`src/rtl/bus_decode_pkg.sv`:
```
// Shared types and defaults for the bus region decoder: FSM encoding,
// select-width helper and the default per-region wait table.
package bus_decode_pkg;

    typedef enum logic [1:0] {
        IDLE   = 2'd0,
        ACCESS = 2'd1,
        ERROR  = 2'd2
    } state_t;

    localparam int DEF_NUM_REGIONS = 4;
    localparam int DEF_WAIT_W      = 3;

    // Region 0 is the least significant field.
    localparam logic [DEF_NUM_REGIONS*DEF_WAIT_W-1:0] DEF_WAIT_CYCLES =
        {3'd3, 3'd0, 3'd1, 3'd0};

    // Index width for n regions, never narrower than one bit.
    function automatic int sel_width(input int n);
        int w;
        w = $clog2(n);
        return (w < 1) ? 1 : w;
    endfunction

endpackage

```
`src/rtl/bus_region_lookup.sv`:
```
// Combinational address-to-region lookup: region index, mapped flag and the
// wait count configured for that region.
module bus_region_lookup
    import bus_decode_pkg::*;
#(
    parameter int ADDR_W      = 16,
    parameter int NUM_REGIONS = DEF_NUM_REGIONS,
    parameter int REGION_BITS = 13,
    parameter int WAIT_W      = DEF_WAIT_W,
    parameter logic [NUM_REGIONS*WAIT_W-1:0] WAIT_CYCLES = DEF_WAIT_CYCLES,
    localparam int PAGE_W     = ADDR_W - REGION_BITS,
    localparam int SEL_W      = sel_width(NUM_REGIONS)
) (
    input  logic [PAGE_W-1:0] i_page,
    output logic [SEL_W-1:0]  o_region,
    output logic              o_mapped,
    output logic [WAIT_W-1:0] o_wait
);

    assign o_region = i_page[SEL_W-1:0];

    // One extra bit so NUM_REGIONS == 2**PAGE_W still compares correctly.
    assign o_mapped = ({1'b0, i_page} < (PAGE_W+1)'(NUM_REGIONS));

    always_comb begin
        o_wait = '0;
        for (int i = 0; i < NUM_REGIONS; i++) begin
            if (o_region == SEL_W'(i)) begin
                o_wait = WAIT_CYCLES[i*WAIT_W +: WAIT_W];
            end
        end
    end

endmodule

```
`src/rtl/bus_region_decoder.sv`:
```
// Handshaked region decoder: accepts one address, drives that region's
// active-low select for WAIT+1 cycles, or pulses bus_error when unmapped.
module bus_region_decoder
    import bus_decode_pkg::*;
#(
    parameter int ADDR_W      = 16,
    parameter int NUM_REGIONS = DEF_NUM_REGIONS,
    parameter int REGION_BITS = 13,
    parameter int WAIT_W      = DEF_WAIT_W,
    parameter logic [NUM_REGIONS*WAIT_W-1:0] WAIT_CYCLES = DEF_WAIT_CYCLES,
    localparam int SEL_W      = sel_width(NUM_REGIONS)
) (
    input  logic                   clk,
    input  logic                   nRESET,
    input  logic                   req_valid,
    input  logic [ADDR_W-1:0]      req_addr,
    output logic                   req_ready,
    output logic [NUM_REGIONS-1:0] cs_n,
    output logic [SEL_W-1:0]       active_select,
    output logic                   done_valid,
    output logic                   bus_error,
    output logic                   busy,
    output state_t                 dbg_state
);

    state_t                 r_state, w_next_state;
    logic [WAIT_W-1:0]      r_wait, w_wait_nxt;
    logic [NUM_REGIONS-1:0] r_cs_n, w_cs_n_nxt;
    logic [SEL_W-1:0]       r_sel, w_sel_nxt;
    logic                   r_done, w_done_nxt;
    logic                   r_err, w_err_nxt;

    logic [SEL_W-1:0]       w_region;
    logic                   w_mapped;
    logic [WAIT_W-1:0]      w_wait;
    logic                   w_unused_offset;

    // Offset bits inside a region never influence the decode.
    assign w_unused_offset = ^req_addr[REGION_BITS-1:0];

    bus_region_lookup #(
        .ADDR_W      (ADDR_W),
        .NUM_REGIONS (NUM_REGIONS),
        .REGION_BITS (REGION_BITS),
        .WAIT_W      (WAIT_W),
        .WAIT_CYCLES (WAIT_CYCLES)
    ) u_lookup (
        .i_page   (req_addr[ADDR_W-1:REGION_BITS]),
        .o_region (w_region),
        .o_mapped (w_mapped),
        .o_wait   (w_wait)
    );

    // Handshake: a request transfers on a rising edge where req_valid and
    // req_ready are both high; req_ready is high only in IDLE.
    always_ff @(posedge clk or negedge nRESET) begin
        if (!nRESET) begin
            r_state <= IDLE;
            r_wait  <= '0;
            r_cs_n  <= '1;
            r_sel   <= '0;
            r_done  <= 1'b0;
            r_err   <= 1'b0;
        end else begin
            r_state <= w_next_state;
            r_wait  <= w_wait_nxt;
            r_cs_n  <= w_cs_n_nxt;
            r_sel   <= w_sel_nxt;
            r_done  <= w_done_nxt;
            r_err   <= w_err_nxt;
        end
    end

    always_comb begin
        w_next_state = r_state;
        case (r_state)
            IDLE:    if (req_valid) w_next_state = w_mapped ? ACCESS : ERROR;
            ACCESS:  if (r_wait == '0) w_next_state = IDLE;
            ERROR:   w_next_state = IDLE;
            default: w_next_state = IDLE;
        endcase
    end

    always_comb begin
        w_cs_n_nxt = '1;
        w_done_nxt = 1'b0;
        w_err_nxt  = 1'b0;
        w_wait_nxt = r_wait;
        w_sel_nxt  = r_sel;
        case (r_state)
            IDLE: begin
                if (req_valid) begin
                    if (w_mapped) begin
                        w_cs_n_nxt = ~(NUM_REGIONS'(1) << w_region);
                        w_sel_nxt  = w_region;
                        w_wait_nxt = w_wait;
                        w_done_nxt = (w_wait == '0);
                    end else begin
                        w_err_nxt  = 1'b1;
                    end
                end
            end
            ACCESS: begin
                // The select stays low until the counter has reached zero.
                if (r_wait != '0) begin
                    w_cs_n_nxt = r_cs_n;
                    w_wait_nxt = r_wait - 1'b1;
                    w_done_nxt = (r_wait == WAIT_W'(1));
                end
            end
            default: begin
            end
        endcase
    end

    assign req_ready     = (r_state == IDLE);
    assign busy          = (r_state != IDLE);
    assign cs_n          = r_cs_n;
    assign active_select = r_sel;
    assign done_valid    = r_done;
    assign bus_error     = r_err;
    assign dbg_state     = r_state;

endmodule

```
`config.mk`:
```
export PLATFORM = asap7
export DESIGN_NAME = bus_region_decoder
export DESIGN_NICKNAME = d
export VERILOG_FILES = /design/src/rtl/bus_decode_pkg.sv /design/src/rtl/bus_region_lookup.sv /design/src/rtl/bus_region_decoder.sv
export SDC_FILE = /design/constraint.sdc
export NUM_CORES = 1
export LEC_CHECK = 0
export BUFFER_PORTS_ARGS = -buffer_cell BUFx2_ASAP7_75t_R
export CELL_PAD_IN_SITES_DETAIL_PLACEMENT = 1
export CELL_PAD_IN_SITES_GLOBAL_PLACEMENT = 1
export CORE_MARGIN = 1.5
export CORE_UTILIZATION = 38
export CORNER = WC
export CTS_CLUSTER_DIAMETER = 30
export CTS_CLUSTER_SIZE = 25
export DETAILED_ROUTE_END_ITERATION = 7
export GPL_TIMING_DRIVEN = 1
export PLACE_DENSITY = 0.89
export SLEW_MARGIN = 40
export SYNTH_ARGS = -nofsm -noshare
export SYNTH_HDL_FRONTEND = slang
export SYNTH_SLANG_ARGS = --single-unit
```
`constraint.sdc`:
```
# times in ps, capacitances in fF
create_clock -name clk -period 790 [get_ports clk]
set_input_delay 158 -clock clk [delete_from_list [all_inputs] [get_ports clk]]
set_output_delay 158 -clock clk [all_outputs]
set_load 5 [all_outputs]
```
After elaboration in Yosys (flattened, before gate mapping). Index checks and enable logic that the tools add are counted.

Bits in registers: 13. Bits in latches: 0. Memory bits (writable): 0. ROM bits: 0. Input bits: 19. Output and inout bits: 12. Word-level logic and storage cells: 51. Memories: 0.

Add/sub/neg operators: 1. Multipliers: 0. Div/mod/pow operators: 0. Order comparisons: 1. Equal/unequal tests: 10. Shift operators: 1. Multiplexer cells: 22. Bitwise operators: 1. Reduce and logical (&&, ||, !) cells: 9.

Operators with widths (number): $mux 4 (3); $mux 3 (3); $mux 1 (8); $mux 2 (4); $ne 2x2->1 const B (4); $pmux 4 s2 (1); $logic_not 3->1 (2); $pmux 3 s2 (1); $eq 2x1->1 const B (2); $eq 2x2->1 const B (2); $not 4->4 (1); $pmux 2 s2 (1); $reduce_and 4->1 (1); $reduce_bool 2->1 (2); $shl 1x2->4 const A (1); $eq 3x1->1 const B (1); $lt 3x3->1 const B (1); $reduce_and 3->1 (1); $reduce_bool 3->1 (1); $sub 3x1->3 const B (1); $logic_not 2->1 (1); $ne 2x1->1 const B (1); $pmux 1 s2 (1); $reduce_and 2->1 (1).

Longest topological paths before layout. Gate-level depths: netlist of the first run.

Depth in word-level cells: 8. Gate-level depth with buffers: 5. Gate-level depth less buffers: 4.

Cells and area by module. A second synthesis of the first run with hierarchy kept.

Cell total of the unflattened synthesis: 74. Area, all modules: 10.133 um^2.

By module, submodules not included: bus_region_decoder (times used 1, cells an instance 67, area an instance 9.608 um^2, sequential area each 4.928 um^2); bus_region_lookup (times used 1, cells an instance 7, area an instance 0.525 um^2, sequential area each 0.000 um^2).

Worst setup path before layout of the first run. No wires, ideal clock.

Path kind: register -> output. From: register r_state[0] (netlist: dbg_state[0]). To: output port req_ready. Data arrival time: 234.1 ps. Required time: 632.0 ps. Setup slack: 397.9 ps. Stages on the path, launching flop included: 3. Path buffers: 0. Cell sequence: DFFASRHQNx1 -> NAND2x2 -> INVx1.

Longest elaborated chain between the ends: 1.

RTL lines: start: declaration (RTL line bus_region_decoder.sv:26) `state_t r_state, w_next_state;`; start signal: assignment (RTL line bus_region_decoder.sv:65) `r_state <= w_next_state;`; $logic_not 2->1 (RTL line bus_region_decoder.sv:116) `assign req_ready = (r_state == IDLE);`; end: declaration (RTL line bus_region_decoder.sv:17) `output logic req_ready,`.

Every way passes these cells.

Final worst setup path of the first run.
From: register r_state[1] (netlist: dbg_state[1]). To: output port req_ready.

The elaborated chain is that of the path after synthesis.

==> results of run 1 <==
[layer usage]
metal	wire length (um)	vias up	global-route usage
M2	60	380	0.0793
M5	16	0	0.0215
M7	0	-	0
M4	14	18	0.0143
M6	0	0	0
M1	-	262	-
M3	95	39	0.0823
[state kept, by name (all words and copies together), names as in the netlist]
name	flops
r_wait	3
bus_error	1
dbg_state	2
done_valid	1
active_select	2
cs_n	4
[cell type report]
cell class	instances	area (um^2)
fillers	175	10.3
flip-flops and latches	13	4.93
multi-input cells	29	2.96
repair buffers	17	1.24
inverters	22	1.01
well taps	34	0.991
tie cells	13	0.569
clock buffers	4	0.292
[report_power, final]
group / total (mW) / internal (mW) / switching (mW)
clock network: 0.00867 / 0.00399 / 0.00467
registers: 0.0223 / 0.0182 / 0.00404
logic: 0.0261 / 0.00994 / 0.0161
[placed cells by master (no fill, tap or decap)]
| master | synthesis | final |
|---|---|---|
| AND2x2_ASAP7_75t_R | 3 | 3 |
| AND3x1_ASAP7_75t_R | 3 | 3 |
| AND4x1_ASAP7_75t_R | 2 | 2 |
| AO21x1_ASAP7_75t_R | 3 | 3 |
| AO32x1_ASAP7_75t_R | 6 | 6 |
| AOI21x1_ASAP7_75t_R | 1 | 1 |
| BUFx2_ASAP7_75t_R | 2 | 21 |
| DFFASRHQNx1_ASAP7_75t_R | 13 | 13 |
| INVx1_ASAP7_75t_R | 21 | 21 |
| INVx4_ASAP7_75t_R | 1 | 1 |
| NAND2x1_ASAP7_75t_R | 2 | 2 |
| NAND2x2_ASAP7_75t_R | 1 | 1 |
| NOR3x1_ASAP7_75t_R | 1 | 1 |
| OA211x2_ASAP7_75t_R | 2 | 2 |
| OR2x2_ASAP7_75t_R | 1 | 1 |
| OR3x1_ASAP7_75t_R | 4 | 4 |
| TIEHIx1_ASAP7_75t_R | 1 | 13 |
[metrics by stage]
| stage | worst slack [ps] | hold slack [ps] |
|---|---|---|
| after global placement | 393 | 97.2 |
| after global routing | 310 | 97.6 |
| after CTS | 323 | 100 |
| after floorplan | 398 | 93.2 |
| after detailed placement | 387 | 102 |
| final | 322 | 97.9 |
[synth_stat cells (all sizes together)]
master	n
AND2	3
AND3	3
AND4	2
AO21	3
AO32	6
AOI21	1
BUF	3
DFFASRHQN	13
INV	22
NAND2	3
NOR3	1
OA211	2
OR2	1
OR3	4
TIEHI	1
[how the worst min path moves through the flow]
| stage | slack [ps] | end |
|---|---|---|
| finish | 98 | r_wait[2] |
| global route | 98 | r_wait[2] |
| CTS | 100 | r_wait[2] |
| detailed placement | 102 | r_wait[1] |
| global placement | 97 | r_wait[1] |
| floorplan | 93 | r_wait[1] |
[cell families after synthesis]
kind of cell           Yosys count  synth area share
AND/OR/NAND/NOR                 17             0.180
AO/OA/AOI/OAI                   12             0.143
flip-flops                      13             0.537
other                            1           0.00477
buffers and inverters           25             0.135
==> results_dict.tcl, run 1 <==
set metrics [dict create \
    sequence_of_cells_on_the_critical_path "NAND2x2 > INVx1 > BUFx2" \
    detail-route-antenna-nets 0 \
    final_design_area_no_fill_um2 12.0 \
    r2r_cells 3 \
    vias_per_cell 5.30 \
    cp-end-kind "primary output" \
    numPlacedInstances 128 \
    dp_hpwl_um 155 \
    power.density_nw_per_um2 4770 \
    die_w_um 7.91 \
    die_h_um 7.91 \
    start_util 0.411 \
    cts_resized 0 \
    crit_required_ps 632 \
    relative_max_transition_margin 0.652 \
    cpLargestDelayFamily "flip-flops" \
    htree_levels 1 \
    holdBufCountCts 0 \
    netlist_instances 68 \
    syn2layout_area_growth_pct 30.7 \
    ys_types 18 \
    critical_path_sink "req_ready" \
    period_minus_slack_ps 468 \
    clock_buffer_count_from_cts 3 \
    num_vias 699 \
    cts_tree "done" \
    final_cycle_utilization_of_the_critical_path 0.593 \
    timing.final.max_slew_violations 0 \
    first_pass_grt_wire_length_um 315 \
    final_cell_count_no_fill 132 \
    first_global_vias 696 \
    critical_path.startpoint_type "register" \
    ctsRootBufferMaster "BUFx2_ASAP7_75t_R" \
    drt_first_iter_violations 13 \
    globalRouteTotalUtil 0.0404 \
    max_freq_mhz 2140 \
    crit-reg2reg-capture "active_select[0]" \
    avgSynthCellArea_um2 0.135 \
    grt_start_max_net_pins 14 \
    io_pins 31 \
    floorplan.die_area_um2 62.6 \
    vdd.ir_drop.worst_mv 1.98 \
    cts_setup_buffers 0 \
    worstSetupStartpoint "dbg_state[1]" \
    final_net_count 118 \
    cellLeakagePower_nw 106 \
    rows 17 \
    later_pin_clock_latency_in_the_skew_report_ps 60 \
    reg2reg_slack_ps 451 \
    cts_num_sinks 13 \
    timing.setup.tns_ps 0 \
    post_synth_instance_area_um2 9.17 \
    cts.path.max_buffers 2 \
    logic_depth_of_the_worst_setup_path_including_buffers 3 \
    synth_warnings 1 \
    buffers_added_on_ports 17 \
    worst_clock_skew_ps 4.32 \
    core_region_area_um2 22.3 \
    critical_path.reg2reg.startpoint "dbg_state[0]" \
    globalplace.congestion 0.465 \
    result_of_the_run "completed" \
    rsz0062_at_grt "false" \
    holdCritPathClass "in -> async" \
    ys_top_cells_by_area "DFFASRHQNx1_ASAP7_75t_R 54%, INVx1_ASAP7_75t_R 10%, AO32x1_ASAP7_75t_R 7.6%" \
    transition_at_the_pin_with_the_smallest_max_transition_slack_ps 111 \
    timing.critical_path.slowest_stage_cell "DFFASRHQNx1_ASAP7_75t_R" \
    final_util 0.537 \
    drt_first_pass_iters 3 \
    yosys.area.top_type_share 0.537 \
    post_synthesis_sequential_element_count 13 \
    grt_overflow_total 0 \
    cp_max_fo 7 \
    postRouteWirelength_um 187 \
    timing.setup.critical_path_class "reg -> out" \
    drive_above_1_share 0.296 \
    clk_transition_reported_paths_ps 35 \
    route.detailed.drc 0 \
    synth_seq_area_share 0.537 \
    dpl-instance-area_um2 11.7 \
    worstPathBufferInverterCount 2 \
    setup_violations 0 \
    total_power_uw 57.1 \
    critical-path-max-stage-delay_ps 135 \
    wl_per_cell_um 1.42 \
    cp_data_arrival_time_ps 310 \
    hold_viol 0 \
    maxCapViolations 0 \
    synth_top_area_cell "DFFASRHQNx1_ASAP7_75t_R" \
    num_antenna_cells 0 \
]
Power figures use the tool's default switching activity.
==> run 2: changes to the inputs <==
--- a/config.mk
+++ b/config.mk
@@ -9,13 +9,13 @@
 export CELL_PAD_IN_SITES_DETAIL_PLACEMENT = 1
 export CELL_PAD_IN_SITES_GLOBAL_PLACEMENT = 1
 export CORE_MARGIN = 1.5
-export CORE_UTILIZATION = 38
+export CORE_UTILIZATION = 35
 export CORNER = WC
 export CTS_CLUSTER_DIAMETER = 30
 export CTS_CLUSTER_SIZE = 25
 export DETAILED_ROUTE_END_ITERATION = 7
 export GPL_TIMING_DRIVEN = 1
-export PLACE_DENSITY = 0.89
+export PLACE_DENSITY = 0.84
 export SLEW_MARGIN = 40
 export SYNTH_ARGS = -nofsm -noshare
 export SYNTH_HDL_FRONTEND = slang
==> constraint.sdc (replaced) <==
# times in ps, capacitances in fF
create_clock -name clk -period 470 [get_ports clk]
set_input_delay 94 -clock clk [delete_from_list [all_inputs] [get_ports clk]]
set_output_delay 94 -clock clk [all_outputs]
set_load 5 [all_outputs]
==> results_dict.tcl, run 2 (synthesis gave the netlist of run 1 again) <==
set metrics [dict create \
    result_of_the_run "completed" \
    hold_viol 0 \
    cts.path.max_buffers 2 \
    buffers_added_on_ports 17 \
    sequence_of_cells_on_the_critical_path "NAND2x2 > INVx1 > BUFx2" \
    transition_at_the_pin_with_the_smallest_max_transition_slack_ps 108 \
    detail-route-antenna-nets 0 \
    cts_tree "done" \
    timing.setup.critical_path_class "reg -> out" \
    timing.setup.tns_ps 0 \
    cts_num_sinks 13 \
    cp_max_fo 5 \
    ctsRootBufferMaster "BUFx2_ASAP7_75t_R" \
    cellLeakagePower_nw 106 \
    timing.final.max_slew_violations 0 \
    cp-end-kind "primary output" \
    cell_internal_pwr_uw 54.1 \
    die_w_um 8.12 \
    clockPowerShare 0.152 \
    drt_first_iter_violations 6 \
    largest_register_ff_count 4 \
    num_vias 658 \
    holdBufCountCts 0 \
    postRouteWirelength_um 174 \
    wl_per_cell_um 1.30 \
    io_pins 31 \
    rsz0062_at_grt "false" \
    r2r_cells 3 \
    dp_hpwl_um 148 \
    first_global_vias 687 \
    cts_resized 0 \
    timing.critical_path.slowest_stage_cell "DFFASRHQNx1_ASAP7_75t_R" \
    final_cell_count_no_fill 134 \
    max_freq_mhz 2500 \
    crit-reg2reg-capture "active_select[0]" \
    start_util 0.372 \
    drive_above_1_share 0.296 \
    route.detailed.drc 0 \
    clk_transition_reported_paths_ps 35 \
    grt_start_max_net_pins 14 \
    critical_path.reg2reg.startpoint "dbg_state[0]" \
    first_pass_grt_wire_length_um 286 \
    syn2layout_area_growth_pct 31.3 \
    numPlacedInstances 130 \
    crit_required_ps 376 \
    critical_path.startpoint_type "register" \
    clock_buffer_count_from_cts 3 \
    die_h_um 8.12 \
    cp_data_arrival_time_ps 306 \
    worst_clock_skew_ps 4.15 \
    grt_overflow_total 0 \
    total_power_uw 95.2 \
    globalplace.congestion 0.521 \
    core_region_area_um2 24.7 \
    power_frac_comb 0.455 \
    power.switching_uw 41.0 \
    final_util 0.488 \
    drt_first_pass_iters 2 \
    rows 18 \
    final_cycle_utilization_of_the_critical_path 0.852 \
    holdCritPathClass "in -> async" \
    maxCapViolations 0 \
    globalRouteTotalUtil 0.0338 \
    power.switching_fraction 0.431 \
    vdd.ir_drop.worst_mv 2.65 \
    relative_max_transition_margin 0.662 \
    critical-path-max-stage-delay_ps 137 \
    num_antenna_cells 0 \
    most-common-layout-cells "21 x INVx1_ASAP7_75t_R, 21 x BUFx2_ASAP7_75t_R, 13 x DFFASRHQNx1_ASAP7_75t_R, 13 x TIEHIx1_ASAP7_75t_R, 6 x AO32x1_ASAP7_75t_R" \
    power.density_nw_per_um2 7910 \
    nFillCells 190 \
    vias_per_cell 4.91 \
    seq_power_share 0.392 \
    setup_violations 0 \
    reg2reg_slack_ps 131 \
    final_net_count 118 \
    period_minus_slack_ps 400 \
    cts_setup_buffers 0 \
    floorplan.die_area_um2 65.9 \
    htree_levels 1 \
    later_pin_clock_latency_in_the_skew_report_ps 60 \
]
run 2: layer usage:
layer | global-route usage | wire length [um]
M2 | 0.0577 | 59
M3 | 0.0709 | 87
M5 | 0.0156 | 9
M6 | 0 | 0
M4 | 0.0209 | 17
M7 | 0 | 0
run 2: area by class of cell:
class	instances	area (um^2)	share of cell area
sequential	13	4.93	0.409
multi-input combinational	29	2.96	0.246
timing repair buffer	17	1.24	0.103
tap	36	1.05	0.0872
inverter	22	1.01	0.0835
tie	13	0.569	0.0472
clock buffer	4	0.292	0.0242
run 2: worst max-delay path by stage:
| stage | startpoint | end | cells after the start |
|---|---|---|---|
| 3_3_place_gp | req_addr[15] | active_select[0] | 5 |
| 4_1_cts | dbg_state[0] | req_ready | 3 |
| 6_report | dbg_state[0] | req_ready | 3 |
| 5_1_grt | dbg_state[0] | req_ready | 3 |
| 2_1_floorplan | dbg_state[0] | req_ready | 2 |
| 3_5_place_dp | dbg_state[0] | active_select[0] | 3 |
run 2: worst max-delay path, delay by kind of cell, from the launching register on:
kind	cells	cell delay (ps)
and+or+nand+nor	1	36
DFF	1	137
buffers and inverters	2	72
run 2: power groups by stage:
stage               Sequential (mW)  Clock [mW]  Combinational, mW
floorplan                    0.0372           0             0.0333
global placement             0.0378           0             0.0432
detailed placement           0.0381           0             0.0439
CTS                          0.0375      0.0149             0.0440
global route                 0.0379      0.0158             0.0457
finish                       0.0374      0.0145             0.0434
run 2: stage by stage:
| step | hold WS (ps) | cell area, um^2 | setup slack (ps) |
|---|---|---|---|
| 6_report | 34.0 | 12.0 | 69.6 |
| 5_1_grt | 31.8 | 12.0 | 54.8 |
| 4_1_cts | 34.3 | 12.0 | 66.2 |
| 3_5_place_dp | 101 | 11.8 | 132 |
| 3_3_place_gp | 97.6 | 11.8 | 137 |
| 2_1_floorplan | 51.2 | 9.70 | 142 |
==> run 3: changes to the inputs <==
--- a/config.mk
+++ b/config.mk
@@ -5,18 +5,20 @@
 export SDC_FILE = /design/constraint.sdc
 export NUM_CORES = 1
 export LEC_CHECK = 0
-export BUFFER_PORTS_ARGS = -buffer_cell BUFx2_ASAP7_75t_R
 export CELL_PAD_IN_SITES_DETAIL_PLACEMENT = 1
 export CELL_PAD_IN_SITES_GLOBAL_PLACEMENT = 1
 export CORE_MARGIN = 1.5
-export CORE_UTILIZATION = 35
+export CORE_UTILIZATION = 42
 export CORNER = WC
 export CTS_CLUSTER_DIAMETER = 30
 export CTS_CLUSTER_SIZE = 25
 export DETAILED_ROUTE_END_ITERATION = 7
+export DONT_BUFFER_PORTS = 1
 export GPL_TIMING_DRIVEN = 1
-export PLACE_DENSITY = 0.84
+export PLACE_DENSITY = 0.79
 export SLEW_MARGIN = 40
 export SYNTH_ARGS = -nofsm -noshare
 export SYNTH_HDL_FRONTEND = slang
+export SYNTH_HIERARCHICAL = 1
+export SYNTH_MINIMUM_KEEP_SIZE = 0
 export SYNTH_SLANG_ARGS = --single-unit
==> results_dict.tcl, run 3 <==
set metrics [dict create \
    floorplan.die_area_um2 62.6 \
    timing.setup.critical_path_class "reg -> out" \
    dpl-instance-area_um2 11.2 \
    ys_top_cells_by_area "DFFASRHQNx1_ASAP7_75t_R 49%, INVx1_ASAP7_75t_R 7.8%, AND3x1_ASAP7_75t_R 4.3%" \
    synth_warnings 33 \
    num_vias 634 \
    layout.cells.most_common "INVx1_ASAP7_75t_R" \
    avgSynthCellArea_um2 0.137 \
    netlist_instances 74 \
    syn2layout_area_growth_pct 14.1 \
    synth_common_cells "18 x INVx1_ASAP7_75t_R, 13 x DFFASRHQNx1_ASAP7_75t_R, 5 x AND3x1_ASAP7_75t_R" \
    ctsRootBufferMaster "BUFx2_ASAP7_75t_R" \
    globalplace.congestion 0.488 \
    die_h_um 7.91 \
    dp_hpwl_um 137 \
    r2r_cells 4 \
    hold_ws_ps 18.7 \
    cts.path.max_buffers 2 \
    cts_num_sinks 13 \
    crit_required_ps 376 \
    synth_seq_area_share 0.486 \
    start_util 0.454 \
    relative_max_transition_margin 0.678 \
    clock_buffer_count_from_cts 3 \
    first_global_vias 603 \
    final_cycle_utilization_of_the_critical_path 0.803 \
    cp-end-kind "primary output" \
    setup_violations 0 \
    most-common-layout-cells "18 x INVx1_ASAP7_75t_R, 13 x DFFASRHQNx1_ASAP7_75t_R, 13 x TIEHIx1_ASAP7_75t_R, 6 x BUFx2_ASAP7_75t_R, 5 x AND3x1_ASAP7_75t_R" \
    rsz0062_at_grt "false" \
    cp_max_fo 8 \
    timing.setup.tns_ps 0 \
    postSynth.asyncResetShare 1.00 \
    ys_types 28 \
    drt_first_pass_iters 2 \
    buffers_added_on_ports 0 \
    worst_clock_skew_ps 3.90 \
    whs_path_depth 1 \
    first_pass_grt_wire_length_um 289 \
    total_power_uw 105 \
    vdd.ir_drop.worst_mv 3.40 \
    drive_above_1_share 0.209 \
    io_pins 31 \
    route.detailed.drc 0 \
    rows 17 \
    holdCritPathClass "in -> reg" \
    htree_levels 1 \
    synth_top_area_cell "DFFASRHQNx1_ASAP7_75t_R" \
    result_of_the_run "completed" \
    later_pin_clock_latency_in_the_skew_report_ps 60 \
    placement.setup.worst_slack_ps 129 \
    largest_register_ff_count 4 \
    globalRouteTotalUtil 0.0383 \
    power.density_nw_per_um2 9060 \
    die_w_um 7.91 \
    nFillCells 163 \
    cp_data_arrival_time_ps 283 \
    hold_viol 0 \
    yosys.area.top_type_share 0.486 \
    final_design_area_no_fill_um2 11.6 \
    synth_top_flop_cell "DFFASRHQNx1_ASAP7_75t_R" \
    cts_tree "done" \
    core_region_area_um2 22.3 \
    post_synth_instance_area_um2 10.1 \
    vias_per_cell 5.28 \
    worst_slack_ps 92.6 \
    transition_at_the_pin_with_the_smallest_max_transition_slack_ps 103 \
    detail-route-antenna-nets 0 \
    grt_start_max_net_pins 14 \
    wl_per_cell_um 1.43 \
    clk_transition_reported_paths_ps 37 \
    final_net_count 106 \
    post_synthesis_sequential_element_count 13 \
    synthMostInstantiatedCell "INVx1_ASAP7_75t_R" \
    critical_path.startpoint_type "register" \
    timing.final.max_slew_violations 0 \
    period_minus_slack_ps 377 \
    max_freq_mhz 2650 \
    num_antenna_cells 0 \
    cts_setup_buffers 0 \
    drt_first_iter_violations 24 \
    postRouteWirelength_um 172 \
    grt_overflow_total 0 \
    cellLeakagePower_nw 91.1 \
    maxCapViolations 0 \
]
==> run 3: cell count changes after synthesis, sizes merged, moves of 2 or more <==
cell	before	now
AO32	6	2
AO21	3	1
AND3	3	6
INV	22	19
AOI22	0	2
OR3	4	2
BUF	3	6
NAND2	3	5
==> run 3: cell type report <==
class                           instances  area [um^2]  share of cell area
Clock buffer                            4        0.292              0.0252
Inverter                               19        0.875              0.0757
Sequential cell                        13         4.93               0.426
Timing Repair Buffer                    2        0.146              0.0126
Tie cell                               14        0.612              0.0530
Multi-Input combinational cell         34         3.72               0.322
Tap cell                               34        0.991              0.0858
==> run 3: through the flow <==
step                      utilization  cells
after CTS                       0.518    120
after global routing            0.518    120
after floorplan                     -     86
after detailed placement        0.502    115
after global placement          0.502    115
final                           0.518    120
==> run 3: report_power, final <==
group / internal [mW] / switching (mW)
Clock: 0.00671 / 0.00824
Sequential: 0.0337 / 0.00778
Combinational: 0.0186 / 0.0296
Total: 0.0590 / 0.0456
==> run 3: worst paths after layout <==
check,endpoint,slack (ps),start
min,cs_n[1],19,req_addr[13]
max reg2reg,cs_n[0],126,dbg_state[1]
max,busy,93,dbg_state[1]
min reg2reg,cs_n[1],84,cs_n[1]
min in group asynchronous,active_select[1],35,nRESET
max in group asynchronous,cs_n[0],376,nRESET
==> run 3: logic make-up after synthesis <==
family          count (synthesis)  share of synthesized area
buf+inv                        25                      0.138
xor+xnor                        1                     0.0158
simple gates                   23                      0.235
other cells                     2                    0.00863
compound gates                 10                      0.117
flops                          13                      0.486
==> run 3: layer usage <==
| layer | track usage | wire, um | up-vias |
|---|---|---|---|
| M1 | - | - | 238 |
| M2 | 0.0807 | 64 | 341 |
| M3 | 0.0688 | 79 | 45 |
| M4 | 0.0259 | 23 | 10 |
| M5 | 0.0139 | 4 | 0 |
| M6 | 0 | 0 | 0 |
| M7 | 0 | 0 | - |
==> run 3: timing repair <==
| action | in CTS | in global routing |
|---|---|---|
| endpoints found under the hold margin | 13 | 0 |
| hold buffers | 1 | 0 |
| resized for setup | 0 | 0 |
==> run 3: critical path, cell delays in order, from the launching register on <==
cell,delay (ps)
DFFASRHQNx1_ASAP7_75t_R,135
NAND2x1_ASAP7_75t_R,37
BUFx2_ASAP7_75t_R,50
